[src/rtl/detector_sentido_if.sv]
// Gate sensor / occupancy pulse bundle for detector_sentido.
// master: the side that owns the photo barriers and consumes the pulses.
// slave : the direction detector itself.
interface detector_sentido_if;
    logic       sensor_a;   // outer beam, 1 = blocked
    logic       sensor_b;   // inner beam, 1 = blocked
    logic       entrada;    // one-cycle pulse, completed entry
    logic       salida;     // one-cycle pulse, completed exit
    logic       error;      // one-cycle pulse, illegal sequence / timeout
    logic [2:0] estado;     // current FSM state code

    modport master (output sensor_a, sensor_b,
                    input  entrada, salida, error, estado);
    modport slave  (input  sensor_a, sensor_b,
                    output entrada, salida, error, estado);
endinterface

[src/rtl/detector_sentido.sv]
// detector_sentido: car-park gate direction detector.
// Two raw photo barriers (A outer, B inner) are synchronised, debounced and
// fed to an FSM that emits one entrada/salida pulse per complete legal passage.
// Optional macro SENSOR_TIMEOUT_EN adds a mid-passage timeout that aborts a
// stalled passage into ESPERA with an error pulse.
module detector_sentido #(
    parameter int DEB_CYCLES     = 4,     // 1..255
    parameter int TIMEOUT_CYCLES = 1000   // 2..65535, timeout build only
) (
    input  logic               clk,
    input  logic               rst_n,
    detector_sentido_if.slave  bus
);

    typedef enum logic [2:0] {
        IDLE   = 3'd0,
        IN1    = 3'd1,
        IN2    = 3'd2,
        IN3    = 3'd3,
        OUT1   = 3'd4,
        OUT2   = 3'd5,
        OUT3   = 3'd6,
        ESPERA = 3'd7
    } state_t;

    localparam logic [7:0] DEB_LAST = 8'(DEB_CYCLES - 1);

    logic [1:0]      r_sync_a, r_sync_b;
    logic [1:0]      w_s;          // [0] = A, [1] = B after synchronisation
    logic [1:0]      r_f;          // filtered levels, [0] = a_f, [1] = b_f
    logic [1:0][7:0] r_cnt;        // per-sensor debounce counters
    logic [1:0]      w_ab;         // FSM input pair {a_f, b_f}
    state_t          r_state;
    logic            r_ent, r_sal, r_err;

`ifdef SENSOR_TIMEOUT_EN
    localparam logic [15:0] TMO_LAST = 16'(TIMEOUT_CYCLES - 1);
    logic [15:0] r_tmo;
    logic        w_in_pass;
    assign w_in_pass = (r_state != IDLE) && (r_state != ESPERA);
`endif

    assign w_s  = {r_sync_b[1], r_sync_a[1]};
    assign w_ab = {r_f[0], r_f[1]};

    // Two-flop synchronisers for the asynchronous barrier inputs
    always_ff @(posedge clk or negedge rst_n) begin
        if (!rst_n) begin
            r_sync_a <= '0;
            r_sync_b <= '0;
        end else begin
            r_sync_a <= {r_sync_a[0], bus.sensor_a};
            r_sync_b <= {r_sync_b[0], bus.sensor_b};
        end
    end

    // Debounce: a level must disagree for DEB_CYCLES consecutive edges to be taken
    always_ff @(posedge clk or negedge rst_n) begin
        if (!rst_n) begin
            r_f   <= '0;
            r_cnt <= '0;
        end else begin
            for (int i = 0; i < 2; i++) begin
                if (w_s[i] != r_f[i]) begin
                    if (r_cnt[i] == DEB_LAST) begin
                        r_f[i]   <= w_s[i];
                        r_cnt[i] <= '0;
                    end else begin
                        r_cnt[i] <= r_cnt[i] + 8'd1;
                    end
                end else begin
                    r_cnt[i] <= '0;
                end
            end
        end
    end

    // Passage FSM with registered pulses; table is mirrored for the exit path
    always_ff @(posedge clk or negedge rst_n) begin
        if (!rst_n) begin
            r_state <= IDLE;
            r_ent   <= 1'b0;
            r_sal   <= 1'b0;
            r_err   <= 1'b0;
`ifdef SENSOR_TIMEOUT_EN
            r_tmo   <= '0;
`endif
        end else begin
            r_ent <= 1'b0;
            r_sal <= 1'b0;
            r_err <= 1'b0;
`ifdef SENSOR_TIMEOUT_EN
            // Runs only mid-passage; IDLE always precedes entry so it starts at 0.
            r_tmo <= w_in_pass ? r_tmo + 16'd1 : 16'd0;
            if (w_in_pass && r_tmo == TMO_LAST) begin
                r_err   <= 1'b1;
                r_state <= ESPERA;
            end else
`endif
            begin
                case (r_state)
                    IDLE: case (w_ab)
                        2'b10: r_state <= IN1;
                        2'b01: r_state <= OUT1;
                        2'b11: begin r_state <= ESPERA; r_err <= 1'b1; end
                        default: ;
                    endcase
                    IN1: case (w_ab)
                        2'b11: r_state <= IN2;
                        2'b00: r_state <= IDLE;
                        2'b01: begin r_state <= ESPERA; r_err <= 1'b1; end
                        default: ;
                    endcase
                    IN2: case (w_ab)
                        2'b01: r_state <= IN3;
                        2'b10: r_state <= IN1;
                        2'b00: begin r_state <= IDLE; r_err <= 1'b1; end
                        default: ;
                    endcase
                    IN3: case (w_ab)
                        2'b00: begin r_state <= IDLE; r_ent <= 1'b1; end
                        2'b11: r_state <= IN2;
                        2'b10: begin r_state <= ESPERA; r_err <= 1'b1; end
                        default: ;
                    endcase
                    OUT1: case (w_ab)
                        2'b11: r_state <= OUT2;
                        2'b00: r_state <= IDLE;
                        2'b10: begin r_state <= ESPERA; r_err <= 1'b1; end
                        default: ;
                    endcase
                    OUT2: case (w_ab)
                        2'b10: r_state <= OUT3;
                        2'b01: r_state <= OUT1;
                        2'b00: begin r_state <= IDLE; r_err <= 1'b1; end
                        default: ;
                    endcase
                    OUT3: case (w_ab)
                        2'b00: begin r_state <= IDLE; r_sal <= 1'b1; end
                        2'b11: r_state <= OUT2;
                        2'b01: begin r_state <= ESPERA; r_err <= 1'b1; end
                        default: ;
                    endcase
                    default: if (w_ab == 2'b00) r_state <= IDLE;   // ESPERA
                endcase
            end
        end
    end

    assign bus.entrada = r_ent;
    assign bus.salida  = r_sal;
    assign bus.error   = r_err;
    assign bus.estado  = r_state;

endmodule

[src/flat_wrapper.sv]
// flat-port wrapper written by rule: the top's interface ports become plain ports
module detector_sentido_flat 
#(
    parameter int DEB_CYCLES     = 4,              
    parameter int TIMEOUT_CYCLES = 1000                                  
)
  (clk, rst_n, bus_sensor_a, bus_sensor_b, bus_entrada, bus_salida, bus_error, bus_estado);
  detector_sentido_if bus_i ();
  input  logic clk;
  input  logic rst_n;
  input wire logic [$bits(bus_i.sensor_a)-1:0] bus_sensor_a;
  input wire logic [$bits(bus_i.sensor_b)-1:0] bus_sensor_b;
  output wire logic [$bits(bus_i.entrada)-1:0] bus_entrada;
  output wire logic [$bits(bus_i.salida)-1:0] bus_salida;
  output wire logic [$bits(bus_i.error)-1:0] bus_error;
  output wire logic [$bits(bus_i.estado)-1:0] bus_estado;
  assign bus_i.sensor_a = bus_sensor_a;
  assign bus_i.sensor_b = bus_sensor_b;
  assign bus_entrada = bus_i.entrada;
  assign bus_salida = bus_i.salida;
  assign bus_error = bus_i.error;
  assign bus_estado = bus_i.estado;
  detector_sentido #(.DEB_CYCLES(DEB_CYCLES), .TIMEOUT_CYCLES(TIMEOUT_CYCLES)) u_core (.clk(clk), .rst_n(rst_n), .bus(bus_i));
endmodule
[config.mk]
export PLATFORM = ihp-sg13g2
export DESIGN_NAME = detector_sentido_flat
export DESIGN_NICKNAME = d
export VERILOG_FILES = /design/src/rtl/detector_sentido_if.sv /design/src/rtl/detector_sentido.sv /design/src/flat_wrapper.sv
export SDC_FILE = /design/constraint.sdc
export NUM_CORES = 1
export LEC_CHECK = 0
export ABC_AREA = 1
export BUFFER_PORTS_ARGS = -buffer_cell sg13g2_buf_4
export CAP_MARGIN = 40
export CORE_MARGIN = 18
export CORE_UTILIZATION = 55
export DETAILED_ROUTE_END_ITERATION = 10
export PLACE_DENSITY = 0.76
export SLEW_MARGIN = 5
export SYNTH_ARGS = -nofsm -noshare
export SYNTH_HDL_FRONTEND = slang
export SYNTH_SLANG_ARGS = --single-unit
export TNS_END_PERCENT = 20
[constraint.sdc]
create_clock -name clk -period 0.93 [get_ports clk]
set_input_delay 0 -clock clk [delete_from_list [all_inputs] [get_ports clk]]
set_output_delay 0 -clock clk [all_outputs]
set_load 0.02 [all_outputs]
[ihp-sg13g2_excerpts/config.mk]
# Excerpt of ihp-sg13g2/config.mk
# The design's config.mk overrides what is set with ?=.
export DONT_USE_CELLS += \
sg13g2_lgcp_1 \
sg13g2_sighold \
sg13g2_slgcp_1 \
sg13g2_dfrbp_2
export IO_PLACER_V ?= Metal2
export IO_PLACER_H ?= Metal3
export CORE_MARGIN ?= 17.5
export PLACE_DENSITY ?= 0.65
export MIN_ROUTING_LAYER    ?= Metal2
export MAX_ROUTING_LAYER    ?= Metal5
[ihp-sg13g2_excerpts/tech.lef]
# Excerpt of ihp-sg13g2/lef/sg13g2_tech.lef
LAYER Metal1
  TYPE ROUTING ;
  DIRECTION HORIZONTAL ;
  PITCH 0.42 ;
  WIDTH 0.16 ;
END Metal1
LAYER Metal2
  TYPE ROUTING ;
  DIRECTION VERTICAL ;
  PITCH 0.48 ;
  WIDTH 0.20 ;
END Metal2
LAYER Metal3
  TYPE ROUTING ;
  DIRECTION HORIZONTAL ;
  PITCH 0.42 ;
  WIDTH 0.20 ;
END Metal3
LAYER Metal4
  TYPE ROUTING ;
  DIRECTION VERTICAL ;
  PITCH 0.48 ;
  WIDTH 0.20 ;
END Metal4
LAYER Metal5
  TYPE ROUTING ;
  DIRECTION HORIZONTAL ;
  PITCH 0.42 ;
  WIDTH 0.20 ;
END Metal5
# Excerpt of ihp-sg13g2/lef/sg13g2_stdcell.lef
SITE CoreSite
  CLASS CORE ;
  SIZE 0.48 BY 3.78 ;
END CoreSite
[ihp-sg13g2_excerpts/setRC.tcl]
# Excerpt of ihp-sg13g2/setRC.tcl
# Resistance in kohm and capacitance in pF, per um of wire. Final timing uses extracted values instead.
set_layer_rc -layer Metal2 -resistance 2.53519E-03 -capacitance 1.69121E-04
set_layer_rc -layer Metal3 -resistance 1.54329E-03 -capacitance 1.82832E-04
set_layer_rc -layer Metal4 -resistance 6.31424E-04 -capacitance 1.66454E-04
set_layer_rc -layer Metal5 -resistance 6.84051E-04 -capacitance 8.57431E-05
set_wire_rc -signal -resistance 2.07259E-03 -capacitance 1.73072E-04
set_wire_rc -clock -resistance 2.48603E-03 -capacitance 1.44812E-04
[ihp-sg13g2_excerpts/cells.lib]
/* Parts of the Liberty data used for synthesis and timing (excerpt, values as in the source). It
   holds, for a selection of cell families, the type with the most instances after synthesis of run
   1. It also covers part of the worst setup path after layout of run 1. Some of that path's arcs
   have their delay table, with only the index points near the path's slews and loads. The other
   tables are samples, cut to their first index points. Other cells, attributes and tables are
   omitted. */
/* ihp-sg13g2/lib/sg13g2_stdcell_typ_1p20V_25C.lib */
library (sg13g2_stdcell_typ_1p20V_25C) {
  delay_model : table_lookup;
  capacitive_load_unit (1,pf);
  leakage_power_unit : "1pW";
  time_unit : "1ns";
  voltage_unit : "1V";
  input_threshold_pct_fall : 50;
  input_threshold_pct_rise : 50;
  nom_temperature : 25;
  nom_voltage : 1.2;
  output_threshold_pct_fall : 50;
  output_threshold_pct_rise : 50;
  slew_lower_threshold_pct_fall : 20;
  slew_lower_threshold_pct_rise : 20;
  slew_upper_threshold_pct_fall : 80;
  slew_upper_threshold_pct_rise : 80;
  operating_conditions (sg13g2_stdcell_typ_1p20V_25C) {
    process : 1;
    temperature : 25;
    voltage : 1.2;
  }
  power_lut_template (POWER_7x7ds1) {
    variable_1 : input_transition_time;
    variable_2 : total_output_net_capacitance;
  }
  lu_table_template (TIMING_DELAY_7x7ds1) {
    variable_1 : input_net_transition;
    variable_2 : total_output_net_capacitance;
  }
  power_lut_template (passive_POWER_7x1ds1) {
    variable_1 : input_transition_time;
  }
  cell (sg13g2_a21oi_1) {
    area : 9.072;
    cell_leakage_power : 114.477;
    pin (Y) {
      direction : "output";
      function : "!((A1*A2)+B1)";
    }
    pin (A1) {
      direction : "input";
      capacitance : 0.00301392;
    }
    pin (A2) {
      direction : "input";
      capacitance : 0.00304949;
    }
    pin (B1) {
      direction : "input";
      capacitance : 0.00287829;
    }
  }
  cell (sg13g2_dfrbpq_1) {
    area : 48.9888;
    cell_leakage_power : 510.516;
    pin (Q) {
      direction : "output";
      function : "IQ";
    }
    pin (CLK) {
      direction : "input";
      capacitance : 0.00276968;
      internal_power () {
        rise_power (passive_POWER_7x1ds1) {
          index_1 ("0.0186, 0.0966");
          values ( \
            "0.0110468, 0.0106605" \
          );
        }
      }
    }
    pin (D) {
      direction : "input";
      capacitance : 0.00141962;
    }
    pin (RESET_B) {
      direction : "input";
      capacitance : 0.00508666;
    }
    ff (IQ,IQN) {
      clear : "RESET_B'";
      clocked_on : "CLK";
      next_state : "D";
    }
  }
  cell (sg13g2_dfrbpq_2) {
    area : 50.8032;
    pin (Q) {
      direction : "output";
      function : "IQ";
      timing () {
        related_pin : "CLK";
        timing_sense : non_unate;
        timing_type : rising_edge;
        cell_rise (TIMING_DELAY_7x7ds1) {
          index_1 ("0.0186, 0.0966, 0.174");
          index_2 ("0.001, 0.0468");
          values ( \
            "0.167479, 0.239245", \
            "0.205028, 0.276785", \
            "0.230715, 0.302456" \
          );
        }
      }
    }
    pin (CLK) {
      direction : "input";
      capacitance : 0.00277906;
    }
    pin (D) {
      direction : "input";
      capacitance : 0.00142328;
    }
    pin (RESET_B) {
      direction : "input";
      capacitance : 0.00513072;
    }
    ff (IQ,IQN) {
      clear : "RESET_B'";
      clocked_on : "CLK";
      next_state : "D";
    }
  }
  cell (sg13g2_inv_1) {
    area : 5.4432;
    cell_leakage_power : 63.0032;
    pin (Y) {
      direction : "output";
      function : "!(A)";
      timing () {
        related_pin : "A";
        timing_sense : negative_unate;
        timing_type : combinational;
        cell_fall (TIMING_DELAY_7x7ds1) {
          index_1 ("0.0186, 0.0966");
          index_2 ("0.001, 0.0234, 0.039");
          values ( \
            "0.0198838, 0.0721482, 0.106608", \
            "0.0396842, 0.11785, 0.155482" \
          );
        }
      }
    }
    pin (A) {
      direction : "input";
      capacitance : 0.00286745;
    }
  }
  cell (sg13g2_nand2_1) {
    area : 7.2576;
    cell_leakage_power : 81.2456;
    pin (Y) {
      direction : "output";
      function : "!(A*B)";
      timing () {
        related_pin : "A";
        timing_sense : negative_unate;
        timing_type : combinational;
        cell_rise (TIMING_DELAY_7x7ds1) {
          index_1 ("0.0186, 0.0966");
          index_2 ("0.001, 0.0234");
          values ( \
            "0.022718, 0.0868603", \
            "0.0437056, 0.129513" \
          );
        }
      }
      timing () {
        related_pin : "B";
        timing_sense : negative_unate;
        timing_type : combinational;
        cell_fall (TIMING_DELAY_7x7ds1) {
          index_1 ("0.0186, 0.0966, 0.174");
          index_2 ("0.001, 0.0234");
          values ( \
            "0.0350609, 0.128175", \
            "0.0596944, 0.16506", \
            "0.0739712, 0.196359" \
          );
        }
      }
      internal_power () {
        related_pin : "B";
        rise_power (POWER_7x7ds1) {
          index_1 ("0.0186, 0.0966");
          index_2 ("0.001, 0.0234, 0.039");
          values ( \
            "0.00191815, 0.00206323, 0.00203896", \
            "0.00176814, 0.00192937, 0.00193448" \
          );
        }
      }
    }
    pin (A) {
      direction : "input";
      capacitance : 0.00288593;
    }
    pin (B) {
      direction : "input";
      capacitance : 0.00297812;
    }
  }
  cell (sg13g2_nand3_1) {
    area : 9.072;
    pin (Y) {
      direction : "output";
      function : "!(A*B*C)";
      timing () {
        related_pin : "B";
        timing_sense : negative_unate;
        timing_type : combinational;
        cell_rise (TIMING_DELAY_7x7ds1) {
          index_1 ("0.0186, 0.0966, 0.174");
          index_2 ("0.001, 0.0234");
          values ( \
            "0.0295372, 0.0930953", \
            "0.057047, 0.136423", \
            "0.0721303, 0.171405" \
          );
        }
      }
    }
    pin (A) {
      direction : "input";
      capacitance : 0.00287977;
    }
    pin (B) {
      direction : "input";
      capacitance : 0.00300949;
    }
    pin (C) {
      direction : "input";
      capacitance : 0.00297917;
    }
  }
  cell (sg13g2_nor2_1) {
    area : 7.2576;
    cell_leakage_power : 82.9235;
    pin (Y) {
      direction : "output";
      function : "!(A+B)";
    }
    pin (A) {
      direction : "input";
      capacitance : 0.00304068;
    }
    pin (B) {
      direction : "input";
      capacitance : 0.00291906;
    }
  }
  cell (sg13g2_nor2_2) {
    area : 10.8864;
    pin (Y) {
      direction : "output";
      function : "!(A+B)";
      timing () {
        related_pin : "B";
        timing_sense : negative_unate;
        timing_type : combinational;
        cell_rise (TIMING_DELAY_7x7ds1) {
          index_1 ("0.0186, 0.0966, 0.174");
          index_2 ("0.001, 0.0234");
          values ( \
            "0.0310609, 0.0993172", \
            "0.0515849, 0.133242", \
            "0.062146, 0.161613" \
          );
        }
      }
    }
    pin (A) {
      direction : "input";
      capacitance : 0.00580332;
    }
    pin (B) {
      direction : "input";
      capacitance : 0.00560432;
    }
  }
}
# == The excerpt's cells in the synthesized netlist of run 1 ==
# synth_cells_by_type
lib_cell,n,area_um2
nand2_1,41,297.6
dfrbpq_1,28,1371.7
nor2_1,27,196.0
inv_1,20,108.9
nand3_1,8,72.6
a21oi_1,7,63.5
types not in the excerpt (13),44,466.3
all cells,175,2576.4

# == Cell delays on the worst setup path of the routed design of run 1 ==
# Extracted parasitics: loads include the wires, and delays are computed at the effective capacitance, not at the whole load.
# layout_path_start
kind,register to register
launch_clk_at_ns,0.2082
# layout_arcs
lib_cell,arc,edges,wire_delay_in_ns,input_transition_ns,load_pF,cell_delay_ns,out_arrival_ns
dfrbpq_2,CLK to Q,rise to rise,0.0000,0.0795,0.0260,0.2358,0.4439
inv_1,A to Y,rise to fall,0.0003,0.0642,0.0194,0.0866,0.5308
nand3_1,B to Y,fall to rise,0.0001,0.0745,0.0097,0.0783,0.6092
nand2_1,A to Y,rise to fall,0.0001,0.0630,0.0104,0.0868,0.6961
nand2_1,A to Y,fall to rise,0.0001,0.0748,0.0041,0.0490,0.7452
nand2_1,B to Y,rise to fall,0.0000,0.0391,0.0066,0.0657,0.8109
nor2_2,B to Y,fall to rise,0.0000,0.0499,0.0154,0.0865,0.8974
nand2_1,A to Y,rise to fall,0.0002,0.0824,0.0061,0.0738,0.9714
nand2_1,B to Y,fall to rise,0.0001,0.0556,0.0037,0.0472,1.0187
# layout_path_end
t_arrival_ns,1.0188
required_ns,1.0192
slack_ns,0.0004

==> metrics.txt, run 1 <==
# TYPE chip_impl_metric gauge
chip_impl_info{name="run_status",value="complete, no violations"} 1
chip_impl_metric{name="ir_drop",unit="uV"} 22700
chip_impl_metric{name="placed_area",unit="sq um"} 2825
chip_impl_metric{name="drv_fanout",unit=""} 0
chip_impl_metric{name="fillCellCount",unit=""} 199
chip_impl_metric{name="via_count",unit=""} 1289
chip_impl_metric{name="finalHoldViolCount",unit=""} 0
chip_impl_metric{name="number_of_primary_i_o_pins",unit=""} 10
chip_impl_info{name="setup.worst_path.class",value="register to register"} 1
chip_impl_metric{name="layout.cell_area.non_filler",unit="sq um"} 3059
chip_impl_metric{name="final_period_util",unit="%"} 99.96
chip_impl_metric{name="tap_cells",unit=""} 0
chip_impl_metric{name="max_cap_violations",unit=""} 0
chip_impl_metric{name="period_needed",unit="ps"} 929.6
chip_impl_metric{name="metal4RoutedLength",unit="microns"} 164
chip_impl_metric{name="htree_levels",unit=""} 2
chip_impl_metric{name="die_height",unit="microns"} 104.4
chip_impl_info{name="layout_common_cells",value="nand2_1, buf_1, nor2_1, inv_1, dfrbpq_1"} 1
chip_impl_metric{name="route.detailed.drc",unit=""} 0
chip_impl_metric{name="drt_wl_total",unit="microns"} 4185
chip_impl_metric{name="hpwl_after_detailed_placement",unit="microns"} 3129
chip_impl_metric{name="cts_max_path_buffers",unit=""} 2
chip_impl_metric{name="synth.distinct_cells",unit=""} 19
chip_impl_metric{name="drt_iter0_markers",unit=""} 68
chip_impl_metric{name="fin_ws",unit="ps"} 0.4162
chip_impl_metric{name="post_place_cells",unit=""} 202
chip_impl_metric{name="gr-total-overflow",unit=""} 0
chip_impl_metric{name="max_freq",unit="MHz"} 1076
chip_impl_metric{name="sequential_cell_area",unit="sq um"} 1386
chip_impl_info{name="hp-start",value="u_core.r_sync_b[0]"} 1
chip_impl_info{name="grt_setup_unrepaired",value="yes"} 1
chip_impl_info{name="timing.rr.start",value="u_core.bus.estado[1]"} 1
chip_impl_metric{name="clk_latency",unit="ps"} 210
chip_impl_info{name="timing.hold.worst.class",value="register to register"} 1
chip_impl_metric{name="drt-metal2-wl",unit="microns"} 2238
chip_impl_metric{name="layout.nets",unit=""} 227
chip_impl_metric{name="post_synth.cell_area_avg",unit="sq um"} 14.72
chip_impl_metric{name="floorplan.initialDensity",unit="%"} 58.82
chip_impl_info{name="cell_types_with_the_largest_area_share_after_synthesis",value="dfrbpq_1, nand2_1, nor2_1"} 1
chip_impl_metric{name="die_x",unit="microns"} 104.4
chip_impl_metric{name="routed_wire_length_per_instance",unit="microns"} 18.94
chip_impl_info{name="cts.root.buffer_cell",value="buf_2"} 1
chip_impl_metric{name="yosysTopAreaCellShare",unit="%"} 53.24
chip_impl_metric{name="metal3_routed_wirelength",unit="microns"} 1782
chip_impl_metric{name="first_pass_iters",unit=""} 4
chip_impl_metric{name="buffer_ports.inserted",unit=""} 9
chip_impl_metric{name="number_of_routed_nets_with_antenna_violations",unit=""} 0
chip_impl_metric{name="cp_max_fo",unit=""} 6
chip_impl_metric{name="clkSlewWorstSetupHoldPaths",unit="ps"} 80
chip_impl_metric{name="fp.dieArea",unit="sq um"} 10910
chip_impl_metric{name="setup-violations-final",unit=""} 0
chip_impl_info{name="worstSetupStartpointType",value="register"} 1
chip_impl_metric{name="placement.setup.worst_slack",unit="ps"} 1.250
chip_impl_metric{name="powerDensity",unit="nW/um^2"} 1178
chip_impl_info{name="min_delay_worst_endpoint",value="u_core.r_sync_b[1]"} 1
chip_impl_metric{name="grt_max_degree",unit=""} 9
chip_impl_metric{name="gpl.final_weighted_congestion",unit=""} 0.4595
chip_impl_metric{name="insertedDiodeCount",unit=""} 0
chip_impl_metric{name="synth_sequential_area_ratio",unit="%"} 53.24
chip_impl_info{name="worst_path_most_repeated_cell",value="nand2_1"} 1
chip_impl_metric{name="layout_area_overhead",unit="%"} 18.73
chip_impl_info{name="netlist.top_cell.by_area",value="dfrbpq_1"} 1
chip_impl_metric{name="clkSinkCount",unit=""} 28
chip_impl_metric{name="layout.cells.non_filler",unit=""} 221
chip_impl_metric{name="coreArea",unit="sq um"} 4380
chip_impl_info{name="tritoncts",value="done"} 1
chip_impl_metric{name="grt_antenna_before_repair",unit=""} 0
chip_impl_metric{name="critical-path-max-stage-delay",unit="ps"} 240
chip_impl_metric{name="power",unit="mW"} 3.603
chip_impl_metric{name="area_taken_by_multi_input_logic_gates",unit="sq um"} 1116
chip_impl_metric{name="global_route_wire_length_before_repair",unit="microns"} 7048
chip_impl_info{name="crit-reg2reg-capture",value="u_core.bus.estado[0]"} 1
chip_impl_metric{name="layout-drive-gt1-share",unit="%"} 17.19
chip_impl_metric{name="hold_slack",unit="ps"} 209.3
chip_impl_metric{name="placementRows",unit=""} 17
chip_impl_info{name="layout.cells.most_common",value="nand2_1"} 1
chip_impl_metric{name="rrSetupSlack",unit="ps"} 0.4
chip_impl_metric{name="gr-usage-all-layers",unit="%"} 5.837
chip_impl_info{name="cp_cell_sequence",value="inv_1, nand3_1, nand2_1, nand2_1, nand2_1, nor2_2, nand2_1, nand2_1"} 1
chip_impl_metric{name="worst_hold_path.num_cells",unit=""} 0
chip_impl_metric{name="post_synth_inst_count",unit=""} 175
chip_impl_metric{name="timing.slew.headroom",unit="%"} 91.40
chip_impl_metric{name="worstPathRequired",unit="ps"} 1020
chip_impl_info{name="critPathCaptureType",value="register"} 1
chip_impl_metric{name="synth.net_count",unit=""} 179
chip_impl_metric{name="vias_in_the_first_global_route",unit=""} 1250
chip_impl_metric{name="finalMaxSlewViolations",unit=""} 0
chip_impl_metric{name="post_drt_via_cell_ratio",unit=""} 5.833
chip_impl_metric{name="cts_buf_count",unit=""} 5
chip_impl_metric{name="critical_path_arrival",unit="ps"} 1020
chip_impl_metric{name="length_in_cells_of_the_worst_reg_to_reg_path",unit=""} 8
chip_impl_metric{name="finalClockSkew",unit="ps"} 8.552
chip_impl_metric{name="synth-seq-cells",unit=""} 28
chip_impl_metric{name="yosysWarnings",unit=""} 1
chip_impl_info{name="crit_slowest_cell",value="dfrbpq_2"} 1
chip_impl_metric{name="static_leakage_power",unit="nW"} 102.1
chip_impl_metric{name="max_slew.worst_pin.slew",unit="ps"} 215.6
chip_impl_metric{name="syn-cell-area",unit="sq um"} 2576
-- per-stage QoR --
step / util [%] / setup TNS, ps
after floorplan: - / 0
after global placement: 64.50 / 0
after detailed placement: 64.50 / 0
after CTS: 67.52 / -19.60
after global routing: 69.84 / -387.4
final: 69.84 / 0
-- how the worst max path moves through the flow --
stage | end | cells after the start | start | slack, ps
after global placement | u_core.bus.estado[2] | 9 | u_core.bus.estado[0] | 20
after global routing | u_core.bus.estado[0] | 7 | u_core.bus.estado[1] | -80
final | u_core.bus.estado[0] | 8 | u_core.bus.estado[1] | 0.4
after CTS | u_core.bus.estado[2] | 7 | u_core.bus.estado[2] | -10
after floorplan | u_core.bus.estado[0] | 8 | u_core.bus.estado[2] | 30
after detailed placement | u_core.r_cnt[15] | 5 | u_core.r_cnt[8] | 1
-- cells by family (layout without fill, tap and decap cells) --
family	after synthesis	after routing	synth area share (%)
AO/OA/AOI/OAI	14	14	5.070
AND/OR/NAND/NOR	110	110	35.42
buffers and inverters	21	67	5.141
XOR/XNOR	2	2	1.127
flip-flops	28	28	53.24
-- where the power goes --
group          total, mW  internal (mW)  switching [mW]
clock network      0.338          0.108           0.229
registers           2.07           1.96           0.114
logic               1.19          0.472           0.723
total               3.60           2.54            1.07
-- flip-flops by register name (all words and copies together) (netlist names) --
| name | cells |
|---|---|
| u_core.bus.salida | 1 |
| u_core.r_cnt | 16 |
| u_core.bus.entrada | 1 |
| u_core.r_f | 2 |
| u_core.bus.error | 1 |
| u_core.bus.estado | 3 |
| u_core.r_sync_b | 2 |
| u_core.r_sync_a | 2 |
-- cell type report --
cell class | count | share of cell area, %
timing repair buffer | 42 | 13.17
multi-input combinational | 126 | 36.48
inverter | 20 | 3.559
sequential | 28 | 45.31
clock buffer | 5 | 1.483
-- timing repair --
item / CTS / global route
gates resized for setup: 4 / 13
hold endpoints to repair: 5 / 0
hold buffers: 3 / 0
setup buffers: 4 / 7
pin swaps: 3 / 5
endpoints found under the setup margin: 4 / 12
-- routing by layer --
metal   track usage, %  share of wire, %
Metal5               0                 0
Metal4               0               3.9
Metal3           8.981                43
Metal2           15.15                53
-- synthesized netlist by cell type (all sizes together) --
| cell | count |
|---|---|
| nand4 | 3 |
| nor4 | 3 |
| nand2b | 5 |
| nand2 | 41 |
| a21o | 1 |
| nor2b | 5 |
| nor2 | 27 |
| nor3 | 16 |
| nand3 | 8 |
| inv | 20 |
| o21ai | 6 |
| and2 | 2 |
| a21oi | 7 |
| dfrbpq | 28 |
| buf | 1 |
| xor2 | 2 |
-- worst max-delay path, delay by kind of cell, from the launching register on --
family                 cells  cell delay [ps]
and+or+nand+nor            7              500
DFF                        1              240
buffers and inverters      1               90
Power figures use the tool's default switching activity.
==> run 2: changes to the inputs <==
- PLACE_DENSITY: 0.76 -> 0.73
- RECOVER_POWER: default -> 100
==> run 2 against run 1 <==
  * The flow now finishes with violations (negative setup slack)
  * Largest cell class unchanged
  * Total power increased by 4.8%
  * Fmax down 2.1%
  * Core utilization grew 0.54 points
  * Non-clock buffer count decreased by 1
  * Register-to-register slack got worse by 20 ps
  * Clock-buffer cell count unchanged
  * Global-route usage shrank 0.096 points
  * Critical path depth shrank 4
==> metrics.txt, run 2 (same netlist as run 1, synthesis figures left out) <==
# TYPE chip_impl_metric gauge
chip_impl_metric{name="hpwl_after_detailed_placement",unit="microns"} 3233
chip_impl_metric{name="finalHoldViolCount",unit=""} 0
chip_impl_metric{name="sequential_cell_area",unit="sq um"} 1386
chip_impl_metric{name="drt_iter0_markers",unit=""} 82
chip_impl_metric{name="clk_latency",unit="ps"} 210
chip_impl_metric{name="global_route_wire_length_before_repair",unit="microns"} 6969
chip_impl_metric{name="drv_fanout",unit=""} 0
chip_impl_metric{name="fin_ws",unit="ps"} -19.26
chip_impl_metric{name="area_taken_by_multi_input_logic_gates",unit="sq um"} 1139
chip_impl_metric{name="htree_levels",unit=""} 2
chip_impl_info{name="layout_common_cells",value="nand2_1, buf_1, nor2_1, dfrbpq_1, inv_1"} 1
chip_impl_metric{name="die_height",unit="microns"} 104.4
chip_impl_metric{name="clkSinkCount",unit=""} 28
chip_impl_metric{name="placementRows",unit=""} 17
chip_impl_metric{name="number_of_routed_nets_with_antenna_violations",unit=""} 0
chip_impl_metric{name="cts_buf_count",unit=""} 5
chip_impl_metric{name="vias_in_the_first_global_route",unit=""} 1283
chip_impl_info{name="worstSetupStartpointType",value="register"} 1
chip_impl_metric{name="critical_path_arrival",unit="ps"} 1040
chip_impl_info{name="cts.root.buffer_cell",value="buf_2"} 1
chip_impl_metric{name="insertedDiodeCount",unit=""} 0
chip_impl_metric{name="final_period_util",unit="%"} 102.1
chip_impl_metric{name="first_pass_iters",unit=""} 4
chip_impl_metric{name="max_freq",unit="MHz"} 1053
chip_impl_metric{name="coreArea",unit="sq um"} 4380
chip_impl_metric{name="max_cap_violations",unit=""} 0
chip_impl_metric{name="metal4RoutedLength",unit="microns"} 198
chip_impl_metric{name="power",unit="mW"} 3.776
chip_impl_metric{name="layout-drive-gt1-share",unit="%"} 19.55
chip_impl_metric{name="drt_wl_total",unit="microns"} 4608
chip_impl_metric{name="clkSlewWorstSetupHoldPaths",unit="ps"} 80
chip_impl_metric{name="tap_cells",unit=""} 0
chip_impl_metric{name="gr-total-overflow",unit=""} 0
chip_impl_metric{name="route.detailed.drc",unit=""} 0
chip_impl_metric{name="period_needed",unit="ps"} 949.3
chip_impl_info{name="timing.hold.worst.class",value="register to register"} 1
chip_impl_metric{name="max_slew.worst_pin.slew",unit="ps"} 261.9
chip_impl_info{name="run_status",value="finished, violations left"} 1
chip_impl_metric{name="ir_drop",unit="uV"} 10440
chip_impl_metric{name="die_x",unit="microns"} 104.4
chip_impl_info{name="tritoncts",value="done"} 1
chip_impl_metric{name="grt_max_degree",unit=""} 9
chip_impl_metric{name="fp.dieArea",unit="sq um"} 10910
chip_impl_metric{name="timing.slew.headroom",unit="%"} 89.56
chip_impl_metric{name="setup-violations-final",unit=""} 4
chip_impl_metric{name="routed_wire_length_per_instance",unit="microns"} 20.95
chip_impl_metric{name="powerDensity",unit="nW/um^2"} 1225
chip_impl_metric{name="number_of_primary_i_o_pins",unit=""} 10
chip_impl_metric{name="static_leakage_power",unit="nW"} 99.15
chip_impl_metric{name="worstPathRequired",unit="ps"} 1020
chip_impl_metric{name="finalClockSkew",unit="ps"} 10.25
chip_impl_metric{name="layout.nets",unit=""} 226
chip_impl_info{name="max_flop_register",value="u_core.r_cnt"} 1
chip_impl_metric{name="grt_antenna_before_repair",unit=""} 0
chip_impl_info{name="layout.cells.most_common",value="nand2_1"} 1
chip_impl_metric{name="cts_max_path_buffers",unit=""} 2
chip_impl_metric{name="layout_area_overhead",unit="%"} 19.65
chip_impl_metric{name="gpl.final_weighted_congestion",unit=""} 0.4569
chip_impl_metric{name="gr-usage-all-layers",unit="%"} 5.741
chip_impl_metric{name="largest_reg_flops",unit=""} 16
chip_impl_metric{name="post_drt_via_cell_ratio",unit=""} 6.105
chip_impl_info{name="critPathCaptureType",value="register"} 1
chip_impl_metric{name="drt-metal2-wl",unit="microns"} 2425
chip_impl_metric{name="metal3_routed_wirelength",unit="microns"} 1971
chip_impl_metric{name="finish.utilization",unit="%"} 70.38
chip_impl_metric{name="via_count",unit=""} 1343
chip_impl_info{name="setup.worst_path.class",value="register to register"} 1
chip_impl_info{name="grt_setup_unrepaired",value="yes"} 1
chip_impl_metric{name="cp_max_fo",unit=""} 4
chip_impl_metric{name="fillCellCount",unit=""} 201
chip_impl_metric{name="floorplan.initialDensity",unit="%"} 58.82
chip_impl_info{name="highest_metal_used",value="Metal5"} 1
chip_impl_metric{name="finalMaxSlewViolations",unit=""} 0
chip_impl_metric{name="buffer_ports.inserted",unit=""} 9
chip_impl_info{name="violations",value="negative setup slack"} 1
-- run 2: worst max-delay path, cell delays in order (launching register included) --
cell and delay, ps:
dfrbpq_1 240, nand3_1 170, nor4_1 250, o21ai_1 110, nor2b_1 60
-- run 2: power breakdown --
group | internal, mW | switching, mW | total [mW]
clock network | 0.109 | 0.234 | 0.343
logic | 0.547 | 0.768 | 1.32
registers | 1.96 | 0.160 | 2.12
total | 2.61 | 1.16 | 3.78
-- run 2: layout make-up --
class | instances | area share, %
repair buffers | 41 | 12.95
inverters | 20 | 3.649
clock buffers | 5 | 1.471
flip-flops and latches | 28 | 44.97
multi-input cells | 126 | 36.96
-- run 2: repair_timing --
action / CTS / global route
hold endpoints to repair: 5 / 0
pin swaps: 4 / 6
gates resized for setup: 7 / 25
endpoints found under the setup margin: 7 / 10
hold buffers: 3 / 0
setup buffers: 3 / 2
-- run 2: worst paths after layout --
kind	from	end	slack (ps)	cells after the start
worst max-delay path	u_core.r_cnt[0]	u_core.r_cnt[6]	-20	4
worst min-delay path	u_core.r_sync_a[0]	u_core.r_sync_a[1]	200	0
worst max register to register	u_core.r_cnt[0]	u_core.r_cnt[6]	-20	4
worst min register to register	u_core.r_sync_a[0]	u_core.r_sync_a[1]	200	0
max in group asynchronous	rst_n	u_core.r_cnt[6]	160	3
min in group asynchronous	rst_n	u_core.r_sync_a[1]	480	2
-- run 2: routing by layer --
| metal | global-route usage, % | vias to the layer above |
|---|---|---|
| Metal5 | 0 | - |
| Metal4 | 0 | 5 |
| Metal3 | 8.981 | 57 |
| Metal2 | 14.70 | 599 |
| Metal1 | - | 682 |
-- run 2: metrics by stage --
| stage | setup WS [ps] | instances | setup TNS, ps | cell area, sq um | hold slack [ps] |
|---|---|---|---|---|---|
| final | -19.26 | 220 | -67.57 | 3083 | 201.2 |
| after global placement | 5.555 | 207 | 0 | 2859 | 92.15 |
| after detailed placement | -48.72 | 207 | -117.0 | 2859 | 92.98 |
| after global routing | -75.60 | 220 | -406.2 | 3083 | 206.5 |
| after floorplan | 32.10 | 175 | 0 | 2576 | 32.23 |
| after CTS | -0.7462 | 218 | -0.7462 | 2990 | 202.5 |
